`src/rtl/mips_hazard_if.sv`:
```
// Hazard-unit bundle: pipeline-stage observations in, stall/flush/forward controls out.
interface mips_hazard_if;
  logic [4:0] Rs_D, Rt_D, Rs_E, Rt_E;
  logic [4:0] WriteReg_E, WriteReg_M, WriteReg_W;
  logic       RegWrite_E, RegWrite_M, RegWrite_W;
  logic       MemtoReg_E, MemtoReg_M;
  logic       Branch_D, BranchTaken_D, J_D, Jr_D;
  logic       HiLoAccess_D, MulDivStart_E, MulDivOp_E;
  logic       Stall_F, EN_FD, CLR_FD, EN_DE, CLR_DE;
  logic [1:0] ForwardA_E, ForwardB_E;
  logic       ForwardA_D, ForwardB_D;
  logic       MulDivBusy, MulDivDone;

  modport master (
    output Rs_D, Rt_D, Rs_E, Rt_E, WriteReg_E, WriteReg_M, WriteReg_W,
           RegWrite_E, RegWrite_M, RegWrite_W, MemtoReg_E, MemtoReg_M,
           Branch_D, BranchTaken_D, J_D, Jr_D, HiLoAccess_D, MulDivStart_E, MulDivOp_E,
    input  Stall_F, EN_FD, CLR_FD, EN_DE, CLR_DE, ForwardA_E, ForwardB_E,
           ForwardA_D, ForwardB_D, MulDivBusy, MulDivDone
  );

  modport slave (
    input  Rs_D, Rt_D, Rs_E, Rt_E, WriteReg_E, WriteReg_M, WriteReg_W,
           RegWrite_E, RegWrite_M, RegWrite_W, MemtoReg_E, MemtoReg_M,
           Branch_D, BranchTaken_D, J_D, Jr_D, HiLoAccess_D, MulDivStart_E, MulDivOp_E,
    output Stall_F, EN_FD, CLR_FD, EN_DE, CLR_DE, ForwardA_E, ForwardB_E,
           ForwardA_D, ForwardB_D, MulDivBusy, MulDivDone
  );
endinterface

```
`src/rtl/mips_hazard_unit.sv`:
```
// 5-stage MIPS hazard/forwarding controller with a mult/div busy tracker that
// holds HI/LO accessors in Decode until the result is ready.
module mips_hazard_unit #(
  parameter int MULT_CYCLES = 4,
  parameter int DIV_CYCLES  = 32,
  parameter int CNT_W       = 6
) (
  input  logic         clk,
  input  logic         rst_n,
  mips_hazard_if.slave hz
);
  typedef enum logic {IDLE = 1'b0, BUSY = 1'b1} md_state_e;

  localparam logic [CNT_W-1:0] MULT_LAST = CNT_W'(MULT_CYCLES - 1);
  localparam logic [CNT_W-1:0] DIV_LAST  = CNT_W'(DIV_CYCLES - 1);

  md_state_e        state, state_nxt;
  logic [CNT_W-1:0] cnt, cnt_nxt;
  logic             lwstall, branchstall, mdstall, stall, flush;

  function automatic logic match(input logic we, input logic [4:0] wr, input logic [4:0] r);
    return we && (r != 5'd0) && (wr == r);
  endfunction

  // Branch/jr operands are compared in Decode, so a result still in Execute,
  // or a load still in Memory, cannot be forwarded in time.
  function automatic logic hit(input logic [4:0] r);
    return match(hz.RegWrite_E, hz.WriteReg_E, r) ||
           (hz.MemtoReg_M && (hz.WriteReg_M == r) && (r != 5'd0));
  endfunction

  always_comb begin
    hz.ForwardA_E = match(hz.RegWrite_M, hz.WriteReg_M, hz.Rs_E) ? 2'b10 :
                    match(hz.RegWrite_W, hz.WriteReg_W, hz.Rs_E) ? 2'b01 : 2'b00;
    hz.ForwardB_E = match(hz.RegWrite_M, hz.WriteReg_M, hz.Rt_E) ? 2'b10 :
                    match(hz.RegWrite_W, hz.WriteReg_W, hz.Rt_E) ? 2'b01 : 2'b00;
    hz.ForwardA_D = match(hz.RegWrite_M, hz.WriteReg_M, hz.Rs_D);
    hz.ForwardB_D = match(hz.RegWrite_M, hz.WriteReg_M, hz.Rt_D);
  end

  assign lwstall     = hz.MemtoReg_E && (hz.Rt_E != 5'd0) &&
                       ((hz.Rt_E == hz.Rs_D) || (hz.Rt_E == hz.Rt_D));
  assign branchstall = (hz.Branch_D && (hit(hz.Rs_D) || hit(hz.Rt_D))) ||
                       (hz.Jr_D && hit(hz.Rs_D));
  assign mdstall     = hz.HiLoAccess_D && ((state == BUSY) || hz.MulDivStart_E);
  assign stall       = lwstall | branchstall | mdstall;
  // A stalled redirect is retried once the stall clears.
  assign flush       = (hz.BranchTaken_D | hz.J_D | hz.Jr_D) & ~stall;

  assign hz.Stall_F = stall;
  assign hz.EN_FD   = ~stall & ~flush;
  assign hz.CLR_FD  = flush;
  assign hz.EN_DE   = ~stall;
  assign hz.CLR_DE  = stall;

  always_ff @(posedge clk) begin
    if (!rst_n) begin
      state <= IDLE;
      cnt   <= '0;
    end else begin
      state <= state_nxt;
      cnt   <= cnt_nxt;
    end
  end

  always_comb begin
    state_nxt = state;
    cnt_nxt   = cnt;
    case (state)
      IDLE: if (hz.MulDivStart_E) begin
        cnt_nxt   = hz.MulDivOp_E ? DIV_LAST : MULT_LAST;
        state_nxt = BUSY;
      end
      BUSY: if (cnt == '0) state_nxt = IDLE;
            else           cnt_nxt   = cnt - 1'b1;
      default: state_nxt = IDLE;
    endcase
  end

  assign hz.MulDivBusy = (state == BUSY);
  assign hz.MulDivDone = (state == BUSY) && (cnt == '0);
endmodule

```
`src/flat_wrapper.sv`:
```
// flat-port wrapper written by rule: the top's interface ports become plain ports
module mips_hazard_unit_flat 
#(
  parameter int MULT_CYCLES = 4,
  parameter int DIV_CYCLES  = 32,
  parameter int CNT_W       = 6
)
  (clk, rst_n, hz_Rs_D, hz_Rt_D, hz_Rs_E, hz_Rt_E, hz_WriteReg_E, hz_WriteReg_M, hz_WriteReg_W, hz_RegWrite_E, hz_RegWrite_M, hz_RegWrite_W, hz_MemtoReg_E, hz_MemtoReg_M, hz_Branch_D, hz_BranchTaken_D, hz_J_D, hz_Jr_D, hz_HiLoAccess_D, hz_MulDivStart_E, hz_MulDivOp_E, hz_Stall_F, hz_EN_FD, hz_CLR_FD, hz_EN_DE, hz_CLR_DE, hz_ForwardA_E, hz_ForwardB_E, hz_ForwardA_D, hz_ForwardB_D, hz_MulDivBusy, hz_MulDivDone);
  mips_hazard_if hz_i ();
  input  logic clk;
  input  logic rst_n;
  input wire logic [$bits(hz_i.Rs_D)-1:0] hz_Rs_D;
  input wire logic [$bits(hz_i.Rt_D)-1:0] hz_Rt_D;
  input wire logic [$bits(hz_i.Rs_E)-1:0] hz_Rs_E;
  input wire logic [$bits(hz_i.Rt_E)-1:0] hz_Rt_E;
  input wire logic [$bits(hz_i.WriteReg_E)-1:0] hz_WriteReg_E;
  input wire logic [$bits(hz_i.WriteReg_M)-1:0] hz_WriteReg_M;
  input wire logic [$bits(hz_i.WriteReg_W)-1:0] hz_WriteReg_W;
  input wire logic [$bits(hz_i.RegWrite_E)-1:0] hz_RegWrite_E;
  input wire logic [$bits(hz_i.RegWrite_M)-1:0] hz_RegWrite_M;
  input wire logic [$bits(hz_i.RegWrite_W)-1:0] hz_RegWrite_W;
  input wire logic [$bits(hz_i.MemtoReg_E)-1:0] hz_MemtoReg_E;
  input wire logic [$bits(hz_i.MemtoReg_M)-1:0] hz_MemtoReg_M;
  input wire logic [$bits(hz_i.Branch_D)-1:0] hz_Branch_D;
  input wire logic [$bits(hz_i.BranchTaken_D)-1:0] hz_BranchTaken_D;
  input wire logic [$bits(hz_i.J_D)-1:0] hz_J_D;
  input wire logic [$bits(hz_i.Jr_D)-1:0] hz_Jr_D;
  input wire logic [$bits(hz_i.HiLoAccess_D)-1:0] hz_HiLoAccess_D;
  input wire logic [$bits(hz_i.MulDivStart_E)-1:0] hz_MulDivStart_E;
  input wire logic [$bits(hz_i.MulDivOp_E)-1:0] hz_MulDivOp_E;
  output wire logic [$bits(hz_i.Stall_F)-1:0] hz_Stall_F;
  output wire logic [$bits(hz_i.EN_FD)-1:0] hz_EN_FD;
  output wire logic [$bits(hz_i.CLR_FD)-1:0] hz_CLR_FD;
  output wire logic [$bits(hz_i.EN_DE)-1:0] hz_EN_DE;
  output wire logic [$bits(hz_i.CLR_DE)-1:0] hz_CLR_DE;
  output wire logic [$bits(hz_i.ForwardA_E)-1:0] hz_ForwardA_E;
  output wire logic [$bits(hz_i.ForwardB_E)-1:0] hz_ForwardB_E;
  output wire logic [$bits(hz_i.ForwardA_D)-1:0] hz_ForwardA_D;
  output wire logic [$bits(hz_i.ForwardB_D)-1:0] hz_ForwardB_D;
  output wire logic [$bits(hz_i.MulDivBusy)-1:0] hz_MulDivBusy;
  output wire logic [$bits(hz_i.MulDivDone)-1:0] hz_MulDivDone;
  assign hz_i.Rs_D = hz_Rs_D;
  assign hz_i.Rt_D = hz_Rt_D;
  assign hz_i.Rs_E = hz_Rs_E;
  assign hz_i.Rt_E = hz_Rt_E;
  assign hz_i.WriteReg_E = hz_WriteReg_E;
  assign hz_i.WriteReg_M = hz_WriteReg_M;
  assign hz_i.WriteReg_W = hz_WriteReg_W;
  assign hz_i.RegWrite_E = hz_RegWrite_E;
  assign hz_i.RegWrite_M = hz_RegWrite_M;
  assign hz_i.RegWrite_W = hz_RegWrite_W;
  assign hz_i.MemtoReg_E = hz_MemtoReg_E;
  assign hz_i.MemtoReg_M = hz_MemtoReg_M;
  assign hz_i.Branch_D = hz_Branch_D;
  assign hz_i.BranchTaken_D = hz_BranchTaken_D;
  assign hz_i.J_D = hz_J_D;
  assign hz_i.Jr_D = hz_Jr_D;
  assign hz_i.HiLoAccess_D = hz_HiLoAccess_D;
  assign hz_i.MulDivStart_E = hz_MulDivStart_E;
  assign hz_i.MulDivOp_E = hz_MulDivOp_E;
  assign hz_Stall_F = hz_i.Stall_F;
  assign hz_EN_FD = hz_i.EN_FD;
  assign hz_CLR_FD = hz_i.CLR_FD;
  assign hz_EN_DE = hz_i.EN_DE;
  assign hz_CLR_DE = hz_i.CLR_DE;
  assign hz_ForwardA_E = hz_i.ForwardA_E;
  assign hz_ForwardB_E = hz_i.ForwardB_E;
  assign hz_ForwardA_D = hz_i.ForwardA_D;
  assign hz_ForwardB_D = hz_i.ForwardB_D;
  assign hz_MulDivBusy = hz_i.MulDivBusy;
  assign hz_MulDivDone = hz_i.MulDivDone;
  mips_hazard_unit #(.MULT_CYCLES(MULT_CYCLES), .DIV_CYCLES(DIV_CYCLES), .CNT_W(CNT_W)) u_core (.clk(clk), .rst_n(rst_n), .hz(hz_i));
endmodule
```
`config.mk`:
```
export PLATFORM = ihp-sg13g2
export DESIGN_NAME = mips_hazard_unit_flat
export DESIGN_NICKNAME = d
export VERILOG_FILES = /design/src/rtl/mips_hazard_if.sv /design/src/rtl/mips_hazard_unit.sv /design/src/flat_wrapper.sv
export SDC_FILE = /design/constraint.sdc
export NUM_CORES = 1
export LEC_CHECK = 0
export BUFFER_PORTS_ARGS = -buffer_cell sg13g2_buf_2
export CORE_MARGIN = 20
export CORE_UTILIZATION = 44
export CTS_CLUSTER_SIZE = 8
export DETAILED_ROUTE_END_ITERATION = 10
export PLACE_DENSITY = 0.77
export RECOVER_POWER = 25
export SETUP_SLACK_MARGIN = 0.05
export SYNTH_ARGS = -nofsm -noshare
export SYNTH_HDL_FRONTEND = slang
export SYNTH_SLANG_ARGS = --single-unit
```
`constraint.sdc`:
```
create_clock -name clk -period 1.06 [get_ports clk]
set_clock_uncertainty 0.15 [all_clocks]
set_input_delay 0.106 -clock clk [delete_from_list [all_inputs] [get_ports clk]]
set_output_delay 0.106 -clock clk [all_outputs]
set_load 0.01 [all_outputs]
```
==> summary.md <==
| Metric | Value |
|---|---|
| Crit path kind | in2out |
| Row count | 16 |
| Slew headroom | 0.913 |
| # DRC | 0 |
| N_diodes | 0 |
| CTS max path bufs | 2 |
| Congestion Overflow GR | 0 |
| Fillers | 94 |
| Most frequent cells in the layout | buf_2, buf_1, xor2_1 |
| Power Internal | 0.767 mW |
| CP Capture Type | output pin |
| H-tree Lvls | 1 |
| Maximum VDD drop | 6.00 mV |
| Largest net degree at the start of global routing | 6 |
| Placed cell areas | 2870 sq um |
| Fraction of layout cells with a size suffix above 1 | 0.370 |
| Finished Cell Area | 3690 sq um |
| Area Overhead vs Synth | 91.8% |
| Synth warn | 1 |
| Flop pwr share | 0.365 |
| Final min period | 1320 ps |
| Critical Path, Cell by Cell | buf_16 > buf_1 > buf_2 > xor2_1 > nor3_2 > a22oi_1 > o21ai_1 > or2_1 > buf_2 |
| Die area | 11,300 sq um |
| CTS tree | built |
| Fin crit share | 1.25 |
| Core area | 3980 sq um |
| WL Metal2 | 4.43 mm |
| Setup WS post-layout | -261 ps |
| Syn Area/Cell | 13.0 sq um |
| Worst slew pin tran | 219 ps |
| Worst path arrival time | 1060 ps |
| R2r endpoint | u_core.cnt[3] |
| Failing checks | setup timing |
| RePlAce Congestion | 0.569 |
| Pre-CTS WS | -216 ps |
| Switching Share | 0.321 |
| Buf+Inv Stages, Crit Path | 4 |
| Port Buffer Count | 61 |
| Crit-path slowest cell | o21ai_1 |
| Top cell by count, worst path | buf_2 |
| I/O pins | 62 |
| Routed len/inst | 33.4 microns |
| TritonCTS Buffers | 3 |
| Worst R2R Start | u_core.hz.MulDivBusy |
| DR iter-0 viols | 308 |
| DR WL Metal3 | 3.45 mm |
| Crit-path max cell delay | 200 ps |
| Post-DP HPWL | 5.21 mm |
| P_leak | 65.5 nW |
| Commonest non-fill, non-tap cell in the layout | buf_2 |
| Clock transition at path regs | 40 ps |
| Clock Power Share | 0.112 |
| Tapcells | 0 |
| Hold WS | 183 ps |
| Final setup fails | 18 |
| Flip-flop and latch count after synthesis | 7 |
| Slew Viols, Final | 0 |
| Hold Path Stages | 4 |
| Mapped Cells | 148 |
| Worst reg2reg path depth | 6 |
| Combinational share of power | 0.523 |
| Total track usage | 0.0967 |
| Die Wd | 106 microns |
| Vias per inst | 6.44 |
| Final nets | 331 |
| Crit Path Max Fanout | 4 |
| Antenna-violating nets left | 0 |
| Top_reg_cell synth | dfrbpq_1 |
| Crit path max-delay family | buffers and inverters |
| RSZ-0062 raised after global routing | yes |
| Register Area | 348 sq um |
| Hold EP | u_core.cnt[2] |
| DR WL Metal4 | 1.50 mm |
| Fin. Hold Viols | 0 |
| Via count | 1,810 |
| Register area share after synthesis | 0.178 |
| WP data required | 800 ps |
| Max-fanout violation count | 0 |
| Initial antenna violation count | 0 |
| Synth cell types | 25 |
| Power per standard cell area | 306 nW/um^2 |
| Clock tree root driver cell | buf_2 |
| Clock Latency Late Sink | 160 ps |
| Die Height | 106 microns |
| Worst hold path class | in2reg |
| Vias in the first global route | 1,669 |
| Post-synthesis cell area | 1930 sq um |
| Status | finished with violations |
| Area of the multi-input gates | 1690 sq um |
| P_sw | 0.363 mW |
| Startpoint types | primary input |
| Hold path start | hz_MulDivStart_E |
| MaxCap Viol Count | 0 |
| First-pass GRT wire length | 11.7 mm |
| Initial Util | 0.484 |
| Fmax | 757 MHz |
| Final WL | 9.37 mm |
| CTS Sinks | 7 |
| Reg2reg setup slack | -130 ps |
| Drt first pass iters | 4 |
state kept, by name (all words and copies together), names as in the netlist:
name and cells:
u_core.hz.MulDivBusy 1, u_core.cnt 6
power by group through the flow:
stage	registers, mW	clock network (mW)	logic (mW)
floorplan	0.409	0	0.188
global placement	0.411	0	0.375
detailed placement	0.412	0	0.390
CTS	0.409	0.117	0.473
global route	0.414	0.139	0.623
finish	0.413	0.126	0.591
metrics by stage:
stage / TNS, ps / total power, mW / utilization / instances
2_1_floorplan: -50.9 / 0.597 / - / 154
3_3_place_gp: -911 / 0.786 / 0.723 / 261
3_5_place_dp: -1350 / 0.802 / 0.723 / 261
4_1_cts: -959 / 0.998 / 0.853 / 276
5_1_grt: -3160 / 1.18 / 0.928 / 281
6_report: -2280 / 1.13 / 0.928 / 281
layout make-up:
cell class	instances	area share
Multi-Input combinational cell	132	0.457
Sequential cell	7	0.0943
Inverter	7	0.0118
Clock buffer	3	0.00737
Timing Repair Buffer	124	0.415
Clock inverter	1	0.00147
Tie cell	7	0.0138
worst max path at each step:
stage,startpoint,to,cells past startpoint
2_1_floorplan,hz_Rt_D[2],hz_Stall_F,6
3_3_place_gp,hz_Rt_D[3],hz_CLR_FD,7
3_5_place_dp,hz_Rt_D[2],hz_Stall_F,8
4_1_cts,hz_Rt_D[2],hz_Stall_F,7
5_1_grt,hz_Rt_D[0],hz_Stall_F,9
6_report,hz_Rt_D[0],hz_Stall_F,9
cell usage after synthesis, drive strengths merged, types with 4 or more instances:
library cell | instances | area [sq um]
xnor2 | 20 | 290
a21oi | 5 | 45.4
nand4 | 4 | 43.5
nand2 | 8 | 58.1
xor2 | 28 | 406
nor2b | 5 | 45.4
and2 | 5 | 45.4
nor3 | 10 | 90.7
o21ai | 6 | 54.4
inv | 7 | 38.1
nor4 | 11 | 142
dfrbpq | 7 | 343
nor2 | 10 | 72.6
kinds of logic (layout without fill, tap and decap cells):
kind of cell              after synthesis  count (layout)  share of synthesized area
DFF                                     7               7                      0.178
xor gates and xnor gates               48              48                      0.362
other                                   1               7                    0.00377
muxes                                   1               1                    0.00943
AOI/OAI and AO/OA                      18              18                     0.0980
and+or+nand+nor                        65              65                      0.325
buffers and inverters                   8             135                     0.0236
tightest hold or removal path, cell delays in order:
cell,delay [ps]
buf_2,60
nand2_1,140
nand3_1,90
a21oi_1,50
what timing repair did:
item,in CTS,in global routing
resized for setup,40,31
setup buffers,11,8
gates cloned,0,0
endpoints found under the setup margin,16,18
hold buffers,1,0
pin swaps,24,25
hold endpoints to repair,3,0
per-layer routing:
layer | global-route usage | share of wire | vias up
Metal4 | 0.00795 | 0.16 | 0
Metal3 | 0.120 | 0.37 | 182
Metal2 | 0.282 | 0.47 | 845
Metal1 | - | - | 783
Metal5 | 0 | 0 | -
Note: power is estimated with default switching activity, not from simulation.
